Note: the PDK is modified. The flow below ran on ASAP7 with modified .lib files, in which the cells' delays, pin capacitances and power were randomly rescaled. The results are therefore not those of the original ASAP7. The other PDK files (.lef, .gds, wire RC) are unchanged.

## config.mk

```make
export PLATFORM = asap7
export DESIGN_NAME = seq_logic_unit
export DESIGN_NICKNAME = d
export VERILOG_FILES = /design/src/rtl/seq_logic_unit.sv
export SDC_FILE = /design/constraint.sdc
export NUM_CORES = 1
export LEC_CHECK = 0
export BUFFER_PORTS_ARGS = -buffer_cell BUFx2_ASAP7_75t_R
export CORE_MARGIN = 0.75
export CORE_UTILIZATION = 58
export CORNER = TC
export DETAILED_ROUTE_END_ITERATION = 7
export PLACE_DENSITY = 0.91
export SYNTH_ARGS = -nofsm -noshare
export SYNTH_HDL_FRONTEND = slang
export SYNTH_SLANG_ARGS = --single-unit
export TC_NLDM_LIB_FILES = /design/modified/asap7sc7p5t_AO_RVT_TT_nldm_211120.lib /design/modified/asap7sc7p5t_INVBUF_RVT_TT_nldm_220122.lib /design/modified/asap7sc7p5t_OA_RVT_TT_nldm_211120.lib /design/modified/asap7sc7p5t_SIMPLE_RVT_TT_nldm_211120.lib /design/modified/asap7sc7p5t_SEQ_RVT_TT_nldm_220123.lib
```

## constraint.sdc

```tcl
# times in ps, capacitances in fF
create_clock -name clk -period 400 [get_ports clk]
set_clock_uncertainty 15 [all_clocks]
set_input_delay 20 -clock clk [delete_from_list [all_inputs] [get_ports clk]]
set_output_delay 20 -clock clk [all_outputs]
set_load 1 [all_outputs]
```

## src/rtl/seq_logic_unit.sv

```systemverilog
// seq_logic_unit: multi-cycle bitwise logic unit (AND / OR / XOR / ANDN).
// Operands are latched on acceptance, then the result is built CHUNK bits per
// clock, lowest chunk first. Valid/ready handshakes are used on both sides.
//
// Optional build macro: SEQ_LOGIC_ZERO_FLAG_EN adds a `zero` output. It is
// high in DONE when the whole result is zero.
//
// state | meaning
// ------+---------------------------------------------------------------
// IDLE  | ready for a new operation (in_ready=1)
// BUSY  | computing chunk cnt_q each clock, lowest chunk first
// DONE  | result valid on Y (out_valid=1), waiting for out_ready
module seq_logic_unit #(
    parameter int WIDTH = 64,
    parameter int CHUNK = 16
) (
    input  logic             clk,
    input  logic             rst_n,
    input  logic             in_valid,
    output logic             in_ready,
    input  logic [WIDTH-1:0] A,
    input  logic [WIDTH-1:0] B,
    input  logic [1:0]       op,
    output logic             out_valid,
    input  logic             out_ready,
    output logic [WIDTH-1:0] Y
`ifdef SEQ_LOGIC_ZERO_FLAG_EN
    ,
    output logic             zero
`endif
);

    localparam int NCHUNK = WIDTH / CHUNK;
    localparam int CNT_W  = (NCHUNK > 1) ? $clog2(NCHUNK) : 1;
    localparam logic [CNT_W-1:0] CNT_LAST = CNT_W'(NCHUNK - 1);

    localparam logic [1:0] ST_IDLE = 2'd0;
    localparam logic [1:0] ST_BUSY = 2'd1;
    localparam logic [1:0] ST_DONE = 2'd2;

    localparam logic [1:0] OP_AND  = 2'b00;
    localparam logic [1:0] OP_OR   = 2'b01;
    localparam logic [1:0] OP_XOR  = 2'b10;
    localparam logic [1:0] OP_ANDN = 2'b11;

    logic [1:0]       state_q;
    logic [WIDTH-1:0] a_q;
    logic [WIDTH-1:0] b_q;
    logic [1:0]       op_q;
    logic [CNT_W-1:0] cnt_q;
    logic [WIDTH-1:0] y_q;

    logic [CHUNK-1:0] a_chunk;
    logic [CHUNK-1:0] b_chunk;
    logic [CHUNK-1:0] r_chunk;

    assign in_ready  = (state_q == ST_IDLE);
    assign out_valid = (state_q == ST_DONE);
    assign Y         = y_q;

    // Select the current chunk of each latched operand and apply the latched op.
    always_comb begin
        a_chunk = '0;
        b_chunk = '0;
        for (int i = 0; i < NCHUNK; i++) begin
            if (cnt_q == CNT_W'(i)) begin
                a_chunk = a_q[i*CHUNK +: CHUNK];
                b_chunk = b_q[i*CHUNK +: CHUNK];
            end
        end
        case (op_q)
            OP_AND:  r_chunk = a_chunk & b_chunk;
            OP_OR:   r_chunk = a_chunk | b_chunk;
            OP_XOR:  r_chunk = a_chunk ^ b_chunk;
            OP_ANDN: r_chunk = a_chunk & ~b_chunk;
            default: r_chunk = '0;
        endcase
    end

    // FSM, operand capture and chunk-by-chunk result write-back.
    always_ff @(posedge clk or negedge rst_n) begin
        if (!rst_n) begin
            state_q <= ST_IDLE;
            a_q     <= '0;
            b_q     <= '0;
            op_q    <= OP_AND;
            cnt_q   <= '0;
            y_q     <= '0;
        end else begin
            case (state_q)
                ST_IDLE: begin
                    if (in_valid) begin
                        a_q     <= A;
                        b_q     <= B;
                        op_q    <= op;
                        cnt_q   <= '0;
                        state_q <= ST_BUSY;
                    end
                end
                ST_BUSY: begin
                    for (int i = 0; i < NCHUNK; i++) begin
                        if (cnt_q == CNT_W'(i)) begin
                            y_q[i*CHUNK +: CHUNK] <= r_chunk;
                        end
                    end
                    cnt_q <= cnt_q + 1'b1;
                    if (cnt_q == CNT_LAST) begin
                        state_q <= ST_DONE;
                    end
                end
                ST_DONE: begin
                    if (out_ready) begin
                        state_q <= ST_IDLE;
                    end
                end
                default: state_q <= ST_IDLE;
            endcase
        end
    end

`ifdef SEQ_LOGIC_ZERO_FLAG_EN
    logic [CHUNK-1:0] acc_q;

    // OR together every computed chunk so that DONE can report an all-zero result.
    always_ff @(posedge clk or negedge rst_n) begin
        if (!rst_n) begin
            acc_q <= '0;
        end else if (state_q == ST_IDLE && in_valid) begin
            acc_q <= '0;
        end else if (state_q == ST_BUSY) begin
            acc_q <= acc_q | r_chunk;
        end
    end

    assign zero = (state_q == ST_DONE) && (acc_q == '0);
`endif

endmodule

```

## asap7_excerpts/config.mk

```make
# From asap7/config.mk (excerpt)
# The design's config.mk overrides what is set with ?=.
export DONT_USE_CELLS          = *x1p*_ASAP7* *xp*_ASAP7*
export DONT_USE_CELLS          += SDF* ICG*
export IO_PLACER_H             ?= M4
export IO_PLACER_V             ?= M5
export MIN_ROUTING_LAYER       ?= M2
export MIN_CLK_ROUTING_LAYER   ?= M4
export MAX_ROUTING_LAYER       ?= M7
```

## asap7_excerpts/tech.lef

```lef
# From asap7/lef/asap7_tech_1x_201209.lef (excerpt)
LAYER M1
  TYPE ROUTING ;
  DIRECTION VERTICAL ;
  PITCH 0.036 ;
  WIDTH 0.018 ;
END M1
LAYER M2
  TYPE ROUTING ;
  DIRECTION HORIZONTAL ;
  WIDTH 0.018 ;
  PITCH 0.045 0.036 ;
END M2
LAYER M3
  TYPE ROUTING ;
  DIRECTION VERTICAL ;
  PITCH 0.036 ;
  WIDTH 0.018 ;
END M3
LAYER M4
  TYPE ROUTING ;
  DIRECTION HORIZONTAL ;
  PITCH 0.048 ;
  WIDTH 0.024 ;
END M4
LAYER M5
  TYPE ROUTING ;
  DIRECTION VERTICAL ;
  PITCH 0.048 ;
  WIDTH 0.024 ;
END M5
LAYER M6
  TYPE ROUTING ;
  DIRECTION HORIZONTAL ;
  PITCH 0.064 ;
  WIDTH 0.032 ;
END M6
LAYER M7
  TYPE ROUTING ;
  DIRECTION VERTICAL ;
  PITCH 0.064 ;
  WIDTH 0.032 ;
  TYPE ROUTING ;
  DIRECTION VERTICAL ;
END M7
# From asap7/lef/asap7sc7p5t_28_R_1x_220121a.lef (excerpt)
SITE asap7sc7p5t
  CLASS CORE ;
  SIZE 0.054 BY 0.270 ;
END asap7sc7p5t
```

## asap7_excerpts/setRC.tcl

```tcl
# From asap7/setRC.tcl (excerpt)
# Resistance in kohm and capacitance in fF, per um of wire. Final timing uses extracted values instead.
set_layer_rc -layer M2 -resistance 4.62311E-02 -capacitance 1.84542E-01
set_layer_rc -layer M3 -resistance 3.63251E-02 -capacitance 1.53955E-01
set_layer_rc -layer M4 -resistance 2.03083E-02 -capacitance 1.89434E-01
set_layer_rc -layer M5 -resistance 1.93005E-02 -capacitance 1.71593E-01
set_layer_rc -layer M6 -resistance 1.18619E-02 -capacitance 1.76146E-01
set_layer_rc -layer M7 -resistance 1.25311E-02 -capacitance 1.47030E-01
set_wire_rc -signal -resistance 3.23151E-02 -capacitance 1.73323E-01
set_wire_rc -clock -resistance 5.13971E-02 -capacitance 1.44549E-01
```

## asap7_excerpts/modified/cells.lib

```liberty
/* modified .lib (not the original values) */
/* Excerpt of the modified library that the flow read. It holds, for a selection of cell families,
   the type with the most instances after synthesis of run 1. Some cells of the worst setup path
   after layout of run 1 are included. Some of that path's arcs have their delay table, with only
   the index points near the path's slews and loads. Of an arc's conditions, only those that set its
   delay on the path are kept. Further tables are examples, with their first few index points only.
   Units and nominal conditions, the same in each file, are given once. Everything else is left out.
   */
/* /design/modified/asap7sc7p5t_AO_RVT_TT_nldm_211120.lib (modified) */
library (asap7sc7p5t_AO_RVT_TT_nldm_211120) {
  delay_model : table_lookup;
  capacitive_load_unit (1,ff);
  leakage_power_unit : "1pW";
  time_unit : "1ps";
  voltage_unit : "1V";
  nom_voltage : 0.7;
  lu_table_template (delay_template_7x7_x1) {
    variable_1 : input_net_transition;
    variable_2 : total_output_net_capacitance;
  }
  power_lut_template (power_template_7x7_x1) {
    variable_1 : input_transition_time;
    variable_2 : total_output_net_capacitance;
  }
  cell (AO21x1_ASAP7_75t_R) {
    area : 0.08748;
    leakage_power () {
      value : 89.7864;
    }
    pin (Y) {
      direction : output;
      function : "(A1 * A2) + (B)";
      max_capacitance : 46.08;
      internal_power () {
        related_pin : "B";
        when : "(!A1 * !A2)";
        rise_power (power_template_7x7_x1) {
          index_1 ("5, 10, 20");
          index_2 ("0.72, 1.44, 2.88");
          values ( \
            "0.157672, 0.163997, 0.169174", \
            "0.151183, 0.15715, 0.162518", \
            "0.144824, 0.149853, 0.156627" \
          );
        }
      }
    }
    pin (A1) {
      direction : input;
      capacitance : 0.539344;
    }
    pin (A2) {
      direction : input;
      capacitance : 0.552919;
    }
    pin (B) {
      direction : input;
      capacitance : 0.553615;
    }
  }
  cell (AO31x2_ASAP7_75t_R) {
    area : 0.23328;
    pin (Y) {
      direction : output;
      function : "(A1 * A2 * A3) + (B)";
      max_capacitance : 92.16;
      timing () {
        related_pin : "A3";
        timing_sense : positive_unate;
        timing_type : combinational;
        cell_fall (delay_template_7x7_x1) {
          index_1 ("20, 40, 80");
          index_2 ("1.44, 2.88");
          values ( \
            "23.8323, 26.8462", \
            "28.279, 31.3574", \
            "34.5678, 37.8129" \
          );
        }
      }
    }
    pin (A1) {
      direction : input;
      capacitance : 1.07433;
    }
    pin (A2) {
      direction : input;
      capacitance : 1.00001;
    }
    pin (A3) {
      direction : input;
      capacitance : 0.990031;
    }
    pin (B) {
      direction : input;
      capacitance : 0.884422;
    }
  }
}
/* /design/modified/asap7sc7p5t_INVBUF_RVT_TT_nldm_220122.lib (modified) */
library (asap7sc7p5t_INVBUF_RVT_TT_nldm_211120) {
  lu_table_template (delay_template_7x7_x1) {
    variable_1 : input_net_transition;
    variable_2 : total_output_net_capacitance;
  }
  cell (BUFx2_ASAP7_75t_R) {
    area : 0.0729;
    leakage_power () {
      value : 145.976;
    }
    pin (Y) {
      direction : output;
      function : "A";
      max_capacitance : 92.16;
    }
    pin (A) {
      direction : input;
      capacitance : 0.59305;
    }
  }
  cell (BUFx6f_ASAP7_75t_R) {
    area : 0.1458;
    pin (Y) {
      direction : output;
      function : "A";
      max_capacitance : 184.32;
      timing () {
        related_pin : "A";
        timing_sense : positive_unate;
        timing_type : combinational;
        cell_fall (delay_template_7x7_x1) {
          index_1 ("20, 40");
          index_2 ("23.04, 46.08, 92.16");
          values ( \
            "36.3289, 50.0308, 77.07", \
            "43.0798, 56.7637, 83.9387" \
          );
        }
      }
    }
    pin (A) {
      direction : input;
      capacitance : 1.33519;
    }
  }
  cell (INVx1_ASAP7_75t_R) {
    area : 0.04374;
    leakage_power () {
      value : 51.1588;
    }
    pin (Y) {
      direction : output;
      function : "!A";
      max_capacitance : 46.08;
    }
    pin (A) {
      direction : input;
      capacitance : 0.613729;
    }
  }
  cell (INVx2_ASAP7_75t_R) {
    area : 0.05832;
    pin (Y) {
      direction : output;
      function : "!A";
      max_capacitance : 92.16;
      timing () {
        related_pin : "A";
        timing_sense : negative_unate;
        timing_type : combinational;
        cell_fall (delay_template_7x7_x1) {
          index_1 ("40, 80, 160");
          index_2 ("1.44, 2.88");
          values ( \
            "16.5057, 22.6299", \
            "21.5356, 30.007", \
            "27.7627, 39.4799" \
          );
        }
      }
    }
    pin (A) {
      direction : input;
      capacitance : 1.18088;
    }
  }
}
/* /design/modified/asap7sc7p5t_OA_RVT_TT_nldm_211120.lib (modified) */
library (asap7sc7p5t_OA_RVT_TT_nldm_211120) {
  lu_table_template (delay_template_7x7_x1) {
    variable_1 : input_net_transition;
    variable_2 : total_output_net_capacitance;
  }
  cell (OA211x2_ASAP7_75t_R) {
    area : 0.11664;
    leakage_power () {
      value : 98.2365;
    }
    pin (Y) {
      direction : output;
      function : "(A1 * B * C) + (A2 * B * C)";
      max_capacitance : 92.16;
    }
    pin (A1) {
      direction : input;
      capacitance : 0.551544;
    }
    pin (A2) {
      direction : input;
      capacitance : 0.584106;
    }
    pin (B) {
      direction : input;
      capacitance : 0.445008;
    }
    pin (C) {
      direction : input;
      capacitance : 0.457033;
    }
  }
  cell (OA33x2_ASAP7_75t_R) {
    area : 0.1458;
    pin (Y) {
      direction : output;
      function : "(A1 * B1) + (A1 * B2) + (A1 * B3) + (A2 * B1) + (A2 * B2) + (A2 * B3) + (A3 * B1) + (A3 * B2) + (A3 * B3)";
      max_capacitance : 92.16;
      timing () {
        related_pin : "B1";
        timing_sense : positive_unate;
        timing_type : combinational;
        when : "(A1 * !A2 * !A3 * !B2 * !B3)";
        cell_fall (delay_template_7x7_x1) {
          index_1 ("20, 40, 80");
          index_2 ("1.44, 2.88, 5.76, 11.52");
          values ( \
            "67.6109, 75.4785, 87.6826, 107.423", \
            "73.75, 81.6008, 93.8026, 113.55", \
            "84.373, 92.4798, 104.984, 124.964" \
          );
        }
      }
    }
    pin (A1) {
      direction : input;
      capacitance : 0.582801;
    }
    pin (A2) {
      direction : input;
      capacitance : 0.548988;
    }
    pin (A3) {
      direction : input;
      capacitance : 0.621998;
    }
    pin (B1) {
      direction : input;
      capacitance : 0.620214;
    }
    pin (B2) {
      direction : input;
      capacitance : 0.598309;
    }
    pin (B3) {
      direction : input;
      capacitance : 0.661127;
    }
  }
}
/* /design/modified/asap7sc7p5t_SIMPLE_RVT_TT_nldm_211120.lib (modified) */
library (asap7sc7p5t_SIMPLE_RVT_TT_nldm_211120) {
  lu_table_template (delay_template_7x7_x1) {
    variable_1 : input_net_transition;
    variable_2 : total_output_net_capacitance;
  }
  power_lut_template (power_template_7x7_x1) {
    variable_1 : input_transition_time;
    variable_2 : total_output_net_capacitance;
  }
  cell (AND2x2_ASAP7_75t_R) {
    area : 0.08748;
    leakage_power () {
      value : 86.8759;
    }
    pin (Y) {
      direction : output;
      function : "(A * B)";
      max_capacitance : 92.16;
      timing () {
        related_pin : "A";
        timing_sense : positive_unate;
        timing_type : combinational;
        cell_rise (delay_template_7x7_x1) {
          index_1 ("5, 10, 20");
          index_2 ("1.44, 2.88");
          values ( \
            "17.8557, 21.1482", \
            "18.9687, 22.2513", \
            "21.09, 24.367" \
          );
        }
      }
    }
    pin (A) {
      direction : input;
      capacitance : 0.468826;
    }
    pin (B) {
      direction : input;
      capacitance : 0.510532;
    }
  }
  cell (MAJx2_ASAP7_75t_R) {
    area : 0.13122;
    leakage_power () {
      value : 125.85;
    }
    pin (Y) {
      direction : output;
      function : "(A * B) + (A * C) + (B * C)";
      max_capacitance : 92.16;
      timing () {
        related_pin : "A";
        timing_sense : positive_unate;
        timing_type : combinational;
        cell_rise (delay_template_7x7_x1) {
          index_1 ("5, 10, 20");
          index_2 ("1.44, 2.88");
          values ( \
            "25.7317, 30.2977", \
            "27.4833, 32.0402", \
            "31.3242, 35.8633" \
          );
        }
      }
    }
    pin (A) {
      direction : input;
      capacitance : 0.615547;
    }
    pin (B) {
      direction : input;
      capacitance : 1.16154;
    }
    pin (C) {
      direction : input;
      capacitance : 0.98778;
    }
  }
  cell (NAND2x1_ASAP7_75t_R) {
    area : 0.08748;
    leakage_power () {
      value : 54.7413;
    }
    pin (Y) {
      direction : output;
      function : "(!A) + (!B)";
      max_capacitance : 46.08;
      timing () {
        related_pin : "A";
        timing_sense : negative_unate;
        timing_type : combinational;
        cell_rise (delay_template_7x7_x1) {
          index_1 ("5, 10");
          index_2 ("0.72, 1.44, 2.88");
          values ( \
            "11.4148, 14.6754, 21.0351", \
            "13.3018, 16.6694, 23.0078" \
          );
        }
      }
    }
    pin (A) {
      direction : input;
      capacitance : 0.940674;
    }
    pin (B) {
      direction : input;
      capacitance : 0.940814;
    }
  }
  cell (NOR2x1_ASAP7_75t_R) {
    area : 0.08748;
    leakage_power () {
      value : 45.1345;
    }
    pin (Y) {
      direction : output;
      function : "(!A * !B)";
      max_capacitance : 46.08;
      timing () {
        related_pin : "A";
        timing_sense : negative_unate;
        timing_type : combinational;
        cell_rise (delay_template_7x7_x1) {
          index_1 ("5, 10, 20");
          index_2 ("0.72, 1.44, 2.88");
          values ( \
            "11.5852, 15.0874, 21.9867", \
            "13.4621, 16.9919, 23.9271", \
            "16.4421, 20.3699, 27.3423" \
          );
        }
      }
      internal_power () {
        related_pin : "B";
        rise_power (power_template_7x7_x1) {
          index_1 ("5, 10");
          index_2 ("0.72, 1.44, 2.88");
          values ( \
            "0.271416, 0.276736, 0.280558", \
            "0.262811, 0.270996, 0.273267" \
          );
        }
      }
    }
    pin (A) {
      direction : input;
      capacitance : 1.16158;
    }
    pin (B) {
      direction : input;
      capacitance : 1.17993;
    }
  }
  cell (OR2x2_ASAP7_75t_R) {
    area : 0.08748;
    leakage_power () {
      value : 112.639;
    }
    pin (Y) {
      direction : output;
      function : "(A) + (B)";
      max_capacitance : 92.16;
      timing () {
        related_pin : "A";
        timing_sense : positive_unate;
        timing_type : combinational;
        cell_rise (delay_template_7x7_x1) {
          index_1 ("5, 10");
          index_2 ("1.44, 2.88");
          values ( \
            "19.6246, 23.203", \
            "21.4958, 25.0911" \
          );
        }
      }
    }
    pin (A) {
      direction : input;
      capacitance : 0.673934;
    }
    pin (B) {
      direction : input;
      capacitance : 0.692616;
    }
  }
  cell (TIEHIx1_ASAP7_75t_R) {
    area : 0.04374;
    leakage_power () {
      value : 0.771613;
    }
    pin (H) {
      direction : output;
      function : "1";
    }
  }
}
/* /design/modified/asap7sc7p5t_SEQ_RVT_TT_nldm_220123.lib (modified) */
library (asap7sc7p5t_SEQ_RVT_TT_nldm_220123) {
  lu_table_template (delay_template_7x7) {
    variable_1 : input_net_transition;
    variable_2 : total_output_net_capacitance;
  }
  power_lut_template (passive_power_template_7x1) {
    variable_1 : input_transition_time;
  }
  cell (DFFASRHQNx1_ASAP7_75t_R) {
    area : 0.37908;
    leakage_power () {
      value : 213.531;
    }
    pin (QN) {
      direction : output;
      function : "IQN";
      max_capacitance : 46.08;
      timing () {
        related_pin : "CLK";
        timing_sense : non_unate;
        timing_type : rising_edge;
        cell_rise (delay_template_7x7) {
          index_1 ("20, 40, 80");
          index_2 ("5.76, 11.52");
          values ( \
            "78.3032, 100.901", \
            "83.4908, 106.067", \
            "90.8401, 113.432" \
          );
        }
      }
    }
    pin (CLK) {
      direction : input;
      capacitance : 0.467528;
      internal_power () {
        when : "(!D * !RESETN * !SETN * !QN)";
        rise_power (passive_power_template_7x1) {
          index_1 ("5, 10");
          values ( \
            "0.250993, 0.248262" \
          );
        }
      }
    }
    pin (D) {
      direction : input;
      capacitance : 0.567296;
    }
    pin (RESETN) {
      direction : input;
      capacitance : 0.747188;
    }
    pin (SETN) {
      direction : input;
      capacitance : 1.09024;
    }
    ff (IQN,IQNN) {
      clear : "!SETN";
      clocked_on : "CLK";
      next_state : "!D";
      preset : "!RESETN";
    }
  }
}
```

The following results are with the modified .lib, not the original.
Use of the excerpt's cells after synthesis of run 1
{ "synth_cell_usage": {"columns": ["cell_type", "count", "area_um2"], "rows": [
  ["NOR2x1", 208, 18.196],
  ["DFFASRHQNx1", 198, 75.058],
  ["AO21x1", 160, 13.997],
  ["INVx1", 90, 3.937],
  ["BUFx2", 76, 5.540],
  ["AND2x2", 48, 4.199],
  ["AO31x2", 40, 9.331],
  ["NAND2x1", 33, 2.887],
  ["OA211x2", 22, 2.566],
  ["OR2x2", 10, 0.875],
  ["MAJx2", 9, 1.181],
  ["INVx2", 2, 0.117],
  ["BUFx6f", 1, 0.146],
  ["OA33x2", 1, 0.146],
  ["TIEHIx1", 1, 0.044],
  ["other types (14)", 93, 16.621],
  ["total", 992, 154.840]
]} }

Cell delays on the worst setup path of the routed design of run 1
Extracted parasitics: loads include the wires, and delays are computed at the effective capacitance, not at the whole load.
{ "layout_launch": {"path_kind": "flip-flop to flip-flop", "launch_clk_at_ps": 99.2} }
{ "layout_arcs": {"columns": ["cell_type", "arc", "edges", "wire_delay_in_ps", "input_slew_ps", "fanout", "output_load_fF", "arc_delay_ps", "t_out_ps"], "rows": [
  ["DFFASRHQNx1", "CLK -> QN", "rise -> rise", 0.0, 20.7, 7, 7.00, 82.8, 182.0],
  ["INVx2", "A -> Y", "rise -> fall", 1.4, 70.8, 2, 2.42, 25.7, 209.1],
  ["BUFx6f", "A -> Y", "fall -> fall", 0.2, 30.3, 35, 35.17, 42.8, 252.1],
  ["OA211x2", "C -> Y", "fall -> fall", 2.7, 55.0, 2, 2.55, 97.8, 352.6],
  ["OA33x2", "B1 -> Y", "fall -> fall", 0.4, 33.3, 4, 4.42, 85.8, 438.8],
  ["AO31x2", "A3 -> Y", "fall -> fall", 0.5, 48.0, 1, 1.42, 29.4, 468.7]
]} }
{ "layout_capture": {"arrival_ps": 468.9, "t_required_ps": 477.9, "slack_ps": 9.0} }

The following results are with the modified .lib, not the original.
==> results.md, run 1 <==
* LEAKAGE at 131.5 nW
* Min Hold Slack at -1.756 ps
* Synthesized cell area at 154.8 um2
* Status: finished with violations
* Rows at 60
* DIE AREA at 318.2 um2
* Final setup fails at 0
* Synth cell types at 29
* Setup TNS at 0 ps
* Share of layout cells above drive strength 1 at 0.5240
* CP Class: reg2reg
* I/O Buffers at 199
* Post-layout nets at 2083
* Routed WL per cell at 2.758 um
* Power Density at 19050 nW/um2
* WL final at 5.742 mm
* Starting density of the core at 0.5861
* Final setup margin at 8.974 ps
* Tot Pwr at 0.004358 W
* HPWL after DPL at 2.543 mm
* Hold/Removal Path Class: in2reg
* Ys Warns at 1
* Max_cap viols at 0
* RR Startpoint: cnt_q[1]
* Hold Fails Final Rpt at 2
* Fmax at 2.557 GHz
* RD Place Congestion at 0.5928
* Reg2Reg Capture Point: Y[15]
* Routed vias at 15170
* Global route overflow at 0
* Avg Cell Area, Syn at 0.1561 um2
* Number of global-route vias before repair at 11760
* CTS HTree Levels at 4
* Crit path DAT at 469 ps
* Worst-path clk slew at 22 ps
* Reg2reg path depth at 5
* Residual DRC at 0
* Clock Tree Root: BUFx4
* Worst-Margin Slew at 171.6 ps
* Num CTS Buffers at 17
* Worst vdd ir at 0.008962 V
* R2R Setup Slk at 9 ps
* Rel. slew slack at 0.4637
* Synth top area cells: DFFASRHQNx1, NOR2x1, AO21x1
* Synth Register Bits at 198
* Synth-to-Final Area Change at 47.74%
* Vias per cell at 7.286
* Antenna fix cells at 0
* Kind of start point of the critical path: flip-flop
* Sequential share of the synthesized area at 0.4847
* Die W at 17.84 um
* Core Area at 264.2 um2
* Worst Setup End Kind: flip-flop
* Latest clock arrival within the worst-skew pair at 104 ps
* TritonCTS Sinks at 198
* Pin count of the biggest net entering global routing at 92
* Data required, critical path at 478 ps
* Pins over their slew limit at 0
* CP max FO at 35
* GRT Util Overall at 0.1629
* CTS tree: built
* Fraction of registers with async set or reset after synthesis at 1.000
* Hold path endpoint: b_q[5]
* Fin util at 0.8659
* Syn Inst Count at 992
* Drt pass-1 iters at 7
* Ys flop type: DFFASRHQNx1
* Pre-CTS worst setup slack at 12.70 ps
* Antenna-violating nets left at 0
* Synth top area share at 0.4847
* Clk buf depth at 2
* Final min period at 391.0 ps
* Hold Crit Depth at 6
* Height of the die at 17.84 um
* Largest area contributor in the netlist: DFFASRHQNx1
* Hold path start: B[5]
* I/O Pins at 200
* Global-route wire length before repair at 6.466 mm
* Starting DRC count in detailed routing at 558
* Crit share post-route at 0.9776
* Failing checks: negative hold slack
* RSZ-0062 raised after global routing: false
-- placed cells by master, fill, tap and decap left out, drive strengths merged --
cell type / netlist / final
BUF: 78 / 840
NOR2: 208 / 208
DFFASRHQN: 198 / 198
TIEHI: 1 / 198
AO21: 160 / 160
INV: 92 / 98
AND2: 48 / 48
AO211: 42 / 42
AO31: 40 / 40
NAND2: 33 / 33
OA211: 22 / 22
OR2: 10 / 10
AO221: 9 / 9
MAJ: 9 / 9
AO22: 6 / 6
AND4: 6 / 6
AOI221: 6 / 6
NAND3: 5 / 5
AOI21: 5 / 5
CKINVDC: 0 / 5
OR3: 4 / 4
OA21: 3 / 3
OAI21: 2 / 2
OAI22: 2 / 2
AND3: 1 / 1
AOI22: 1 / 1
OA33: 1 / 1
-- sequential cells by signal, summed over array words and instances, names as in the netlist --
name / cells
cnt_q: 2
a_q: 64
state_q: 2
b_q: 64
Y: 64
op_q: 2
-- Yosys cell counts, drive strengths merged (2+ instances only) --
master and instances:
NOR2 208, DFFASRHQN 198, AO21 160, INV 92
BUF 78, AND2 48, AO211 42, AO31 40
NAND2 33, OA211 22, OR2 10, AO221 9
MAJ 9, AND4 6, AO22 6, AOI221 6
AOI21 5, NAND3 5, OR3 4, OA21 3
OAI21 2, OAI22 2
-- layout make-up --
cell class / count / area, um2
repair buffers: 819 / 61.12
tie cells: 198 / 8.661
well taps: 120 / 3.499
clock inverters: 11 / 2.347
clock buffers: 21 / 4.097
fillers: 672 / 35.43
flip-flops and latches: 198 / 75.06
multi-input cells: 623 / 69.91
inverters: 92 / 4.068
-- timing repair --
action / in CTS / in global routing
setup buffers: 0 / 4
setup endpoints to repair: 0 / 11
hold buffers: 299 / 292
hold endpoints to repair: 256 / 134
-- through the flow --
step | instances | instance area, um2
after floorplan | 1189 | 163.5
after global placement | 1455 | 178.8
after detailed placement | 1455 | 178.8
after CTS | 1786 | 207.1
after global routing | 2082 | 228.8
final | 2082 | 228.8
-- report_power, final --
part | internal, W | switching [W]
sequential | 0.000921 | 0.000304
combinational | 0.00141 | 0.00124
clock | 0.000220 | 0.000260
-- worst max-delay path: stages, from the launching register on --
cell and delay, ps:
DFFASRHQNx1 83, INVx2 26, BUFx6f 43, OA211x2 98, OA33x2 86, AO31x2 29
-- metal layers --
| layer | GRT usage | wire length, um | vias to the layer above |
|---|---|---|---|
| M1 | - | - | 5008 |
| M2 | 0.3413 | 1406 | 7675 |
| M3 | 0.3675 | 2945 | 2112 |
| M4 | 0.03847 | 902 | 365 |
| M5 | 0.04756 | 471 | 6 |
| M6 | 0 | 1 | 4 |
| M7 | 0 | 15 | - |
-- worst max path at each step --
stage                  start  slack [ps]    end  cells past startpoint
CTS                 cnt_q[1]           4  Y[15]                      5
global placement    cnt_q[1]          17  Y[47]                      5
global route        cnt_q[1]           9  Y[31]                      5
finish              cnt_q[1]           9  Y[15]                      5
detailed placement  cnt_q[1]          13  Y[15]                      5
floorplan           cnt_q[1]          57  Y[15]                      5
-- cells by family after synthesis --
group	share of synthesized area
compound gates	0.2630
fa+ha+maj	0.007627
buf+inv	0.06347
flops	0.4847
other cells	0.0002825
simple gates	0.1809
Note: power is estimated with default switching activity, not from simulation.
==> run 2, diff against run 1 <==
ABC_CLOCK_PERIOD_IN_PS = 400   (was not set)
SETUP_SLACK_MARGIN = 30.0   (was not set)
The following results are with the modified .lib, not the original.
==> run 2 against run 1 <==
Compared with the run above: the flow now finishes without violations; core utilization is 0.12 points higher; setup slack better by 10 ps; sequential power about the same; largest cell class unchanged.
==> results.md, run 2 (synthesis results as in run 1) <==
* Crit path DAT at 459 ps
* Antenna-violating nets left at 0
* Seq pwr share at 0.280
* Commonest non-fill, non-tap cell in the layout: BUFx2
* Crit share post-route at 0.9525
* Num CTS Buffers at 17
* Hold/Removal Path Class: in2reg
* HPWL after DPL at 2.543 mm
* Drt pass-1 iters at 4
* RR Startpoint: cnt_q[0]
* Synth-to-Final Area Change at 47.95%
* Starting density of the core at 0.5861
* Internal power at 0.002558 W
* Rows at 60
* Die W at 17.84 um
* DIE AREA at 318.2 um2
* Core Area at 264.2 um2
* Routed WL per cell at 2.837 um
* Pin count of the biggest net entering global routing at 92
* Critical path origin: cnt_q[0]
* TritonCTS Sinks at 198
* Worst-Margin Slew at 171.6 ps
* Clock Tree Root: BUFx4
* CTS tree: built
* Residual DRC at 0
* Fin util at 0.8671
* Routed vias at 15450
* Worst Setup End Kind: flip-flop
* WL final at 5.916 mm
* Reg2Reg Capture Point: Y[15]
* Antenna fix cells at 0
* Pre-CTS worst setup slack at 12.70 ps
* Switch Pwr at 0.001812 W
* R2R Setup Slk at 19 ps
* RD Place Congestion at 0.5928
* CTS HTree Levels at 4
* Global-route wire length before repair at 6.482 mm
* Tot Pwr at 0.004370 W
* Post-layout nets at 2086
* Reg2reg path depth at 6
* Final min period at 381.0 ps
* Data required, critical path at 478 ps
* Max_cap viols at 0
* Worst setup path endpoint: Y[15]
* Vias per cell at 7.412
* Hold Fails Final Rpt at 0
* CP max FO at 13
* Rel. slew slack at 0.4637
* Power Density at 19080 nW/um2
* RSZ-0062 raised after global routing: true
* Status: complete, no violations
* Combinational power share at 0.611
* Clk network pwr share at 0.109
* Clk buf depth at 2
* Share of layout cells above drive strength 1 at 0.5247
* I/O Buffers at 199
* Pins over their slew limit at 0
* Height of the die at 17.84 um
* Commonest non-fill, non-tap cells in the layout: BUFx2, NOR2x1, DFFASRHQNx1, TIEHIx1, AO21x1
* Setup TNS at 0 ps
* Worst vdd ir at 0.009089 V
* I/O Pins at 200
* Global route overflow at 0
* Slowest stage cell, crit path: OA33x2
* Worst-path clk slew at 25 ps
* Hold Crit Depth at 6
* CP Class: reg2reg
* Final setup fails at 0
* Fmax at 2.625 GHz
* Sw frac at 0.4146
* Latest clock arrival within the worst-skew pair at 102 ps
* Starting DRC count in detailed routing at 516
* Worst path max stage delay at 84 ps
* Number of global-route vias before repair at 11810
* GRT Util Overall at 0.1632
* LEAKAGE at 131.9 nW
* Kind of start point of the critical path: flip-flop
* Final setup margin at 18.98 ps
* Filler cell count in the final layout at 657
* CP cell instances: BUFx6f, NAND2x1, OA211x2, OA21x2, OA33x2, AO31x2
## run 2: critical path: cells and delay by family, from the launching register on
family	cells	cell delay, ps
AOI/OAI and AO/OA	4	240
DFF	1	66
buffers and inverters	1	34
and+or+nand+nor	1	14
## run 2: worst min-delay path by stage
stage                     start      end  slack [ps]
after floorplan           rst_n     Y[0]         -15
after global placement    rst_n  a_q[17]          26
after detailed placement  rst_n   a_q[1]          26
after CTS                 A[63]  a_q[63]         -72
after global routing      A[54]  a_q[54]        -0.5
final                     A[53]  a_q[53]         0.8
## run 2: power groups by stage
stage	combinational (W)	clock, W	sequential (W)
after floorplan	0.00192	0	0.00114
after global placement	0.00215	0	0.00120
after detailed placement	0.00218	0	0.00120
after CTS	0.00239	0.000459	0.00118
after global routing	0.00271	0.000484	0.00123
final	0.00267	0.000476	0.00122
## run 2: repair_timing
item                                   in CTS  in global routing
gates cloned                                0                  1
hold buffers                              299                295
setup buffers                               2                  1
endpoints found under the hold margin     256                134
setup endpoints to repair                  40                 10
pin swaps                                   0                  2
## run 2: cell type report
cell class / count / area [um2] / share of cell area
multi-input cells: 623 / 69.91 / 0.3052
clock buffers: 21 / 4.097 / 0.01788
clock inverters: 11 / 2.347 / 0.01025
tie cells: 198 / 8.661 / 0.03781
inverters: 92 / 4.068 / 0.01776
well taps: 120 / 3.499 / 0.01527
flip-flops and latches: 198 / 75.06 / 0.3276
repair buffers: 822 / 61.44 / 0.2682
## run 2: routing by layer
| metal | track usage | vias to the layer above | routed length [um] |
|---|---|---|---|
| M7 | 0 | - | 0 |
| M6 | 0 | 0 | 4 |
| M5 | 0.05376 | 4 | 510 |
| M4 | 0.04237 | 412 | 937 |
| M3 | 0.3587 | 2177 | 3042 |
| M2 | 0.3446 | 7846 | 1422 |
| M1 | - | 5014 | - |
## run 2: per-stage QoR
step / hold WS (ps) / instance area, um2 / instances
after floorplan: -14.68 / 163.5 / 1189
after global placement: 25.71 / 178.8 / 1455
after detailed placement: 26.04 / 178.8 / 1455
after CTS: -72.30 / 207.3 / 1788
after global routing: -0.4674 / 229.1 / 2085
final: 0.7951 / 229.1 / 2085
==> run 3, diff against run 2 <==
CORE_MARGIN = not set   (was 0.75)
PLACE_DENSITY = 0.95   (was 0.91)
SLEW_MARGIN = 40   (was not set)
The following results are with the modified .lib, not the original.
==> run 3 against run 2 <==
Compared with the run above: setup slack got worse by 19 ps; critical path type unchanged; via count decreased by 3.6%; count of clock-buffer cells in the layout decreased by 1.
==> results.md, run 3 (synthesis results as in run 1) <==
* Status: complete, no violations
* CP max FO at 91
* I/O Buffers at 199
* Clk buf depth at 2
* Hold Fails Final Rpt at 0
* Worst vdd ir at 0.009009 V
* Filler cell count in the final layout at 710
* RD Place Congestion at 0.5884
* Routed vias at 14900
* Crit path DAT at 478 ps
* HPWL after DPL at 2.571 mm
* Die W at 18.34 um
* Pre-CTS worst setup slack at 24.83 ps
* TritonCTS Sinks at 198
* Power Density at 19280 nW/um2
* Vias per cell at 7.349
* Antenna-violating nets left at 0
* Post-layout nets at 2030
* Levels on crit path at 5
* Slowest stage cell, crit path: DFFASRHQNx1
* Antenna fix cells at 0
* Pins over their slew limit at 0
* Reg2Reg Capture Point: a_q[0]
* Final setup margin at 0.1388 ps
* Min Hold Slack at 0.6915 ps
* Routed WL per cell at 2.765 um
* Starting DRC count in detailed routing at 445
* Setup TNS at 0 ps
* Worst-path clk slew at 23 ps
* Synth-to-Final Area Change at 45.17%
* LEAKAGE at 128.8 nW
* Pin count of the biggest net entering global routing at 145
* Non-filler cells, final at 2028
* CTS HTree Levels at 4
* Reg2reg path depth at 5
* Commonest non-fill, non-tap cells in the layout: BUFx2, NOR2x1, DFFASRHQNx1, TIEHIx1, AO21x1
* R2R Setup Slk at 0.1 ps
* Worst path max stage delay at 86 ps
* Kind of start point of the critical path: flip-flop
* Core Area at 264.2 um2
* Data required, critical path at 478 ps
* Drt pass-1 iters at 5
* Fmax at 2.501 GHz
* WL final at 5.608 mm
* Share of layout cells above drive strength 1 at 0.5115
* Worst setup path endpoint: a_q[0]
* CP Class: reg2reg
* Commonest non-fill, non-tap cell in the layout: BUFx2
* RSZ-0062 raised after global routing: true
* CP cell instances: AND3x1, BUFx6f, NOR2x1, AO21x1, BUFx2
* CP delay by family, top: simple AND/OR/NAND/NOR gates
* Global route overflow at 0
* Clock Tree Root: BUFx4
* Tot Pwr at 0.004333 W
* Global-route wire length before repair at 6.552 mm
* DIE AREA at 336.3 um2
* Num CTS Buffers at 17
* CTS tree: built
* Latest clock arrival within the worst-skew pair at 101 ps
* I/O Pins at 200
* Final setup fails at 0
* Worst-Margin Slew at 262.5 ps
* Worst Setup End Kind: flip-flop
* Starting density of the core at 0.5861
* Buf+Inv Stages, Crit Path at 2
* Final min period at 399.9 ps
* RR Startpoint: state_q[0]
* Max_cap viols at 0
* Rows at 60
* Number of global-route vias before repair at 11970
* Crit share post-route at 0.9997
* Hold/Removal Path Class: in2reg
* Height of the die at 18.34 um
* Inst Count DP at 1449
* Rel. slew slack at 0.1796
* Critical path origin: state_q[0]
* Residual DRC at 0
* GRT Util Overall at 0.1547
-- run 3: cell count changes in the layout (fill, tap and decap cells not counted), moves of 2 or more --
| cell | before | now |
|---|---|---|
| CKINVDCx6p67 | 4 | 0 |
| INVx3 | 1 | 3 |
| BUFx2 | 792 | 737 |
| INVx4 | 2 | 4 |
| BUFx3 | 16 | 13 |
| BUFx24 | 0 | 2 |
| BUFx8 | 4 | 2 |
-- run 3: repair_timing --
item                       4_1_cts  5_1_grt
hold endpoints to repair       332      134
pin swaps                        2        8
hold buffers                   297      242
setup buffers                    2        5
gates resized for setup          2       11
setup endpoints to repair       60       64
-- run 3: worst min-delay path by stage --
stage                     startpoint      end  slack (ps)  depth (start not counted)
after detailed placement       rst_n    Y[14]        -0.3                          1
after floorplan                rst_n     Y[0]         -15                          0
final                          A[10]  a_q[10]         0.7                          6
after CTS                      B[37]  b_q[37]         -72                          2
after global routing           A[61]  a_q[61]          -1                          6
after global placement         rst_n    Y[14]        -0.4                          1
-- run 3: final cells by class --
type	instances	area (um2)	area share
tap	120	3.499	0.01557
clock inverter	11	1.502	0.006681
timing repair buffer	766	58.07	0.2584
sequential	198	75.06	0.3339
clock buffer	20	3.951	0.01758
tie	198	8.661	0.03853
multi-input combinational	623	69.94	0.3112
inverter	92	4.097	0.01823
-- run 3: power by group --
| group | internal [W] | switching, W | total [W] |
|---|---|---|---|
| combinational | 0.00142 | 0.00123 | 0.00265 |
| clock | 0.000207 | 0.000245 | 0.000452 |
| sequential | 0.000921 | 0.000308 | 0.00123 |
-- run 3: layer usage --
metal,routed length [um],vias up,track usage
M7,2,-,0
M2,1405,7591,0.3147
M6,3,2,0
M5,388,6,0.05387
M3,2878,2091,0.3425
M4,929,313,0.04549
M1,-,4901,-
-- run 3: tightest hold or removal path, stage by stage --
cell and delay [ps]:
BUFx2 16, BUFx2 19, BUFx2 19, BUFx2 19
AO21x1 19, BUFx2 19
-- run 3: through the flow --
stage	area [um2]	util
CTS	205.5	0.7779
global placement	178.2	0.6745
floorplan	163.5	-
finish	224.8	0.8508
global route	224.8	0.8508
detailed placement	178.2	0.6745
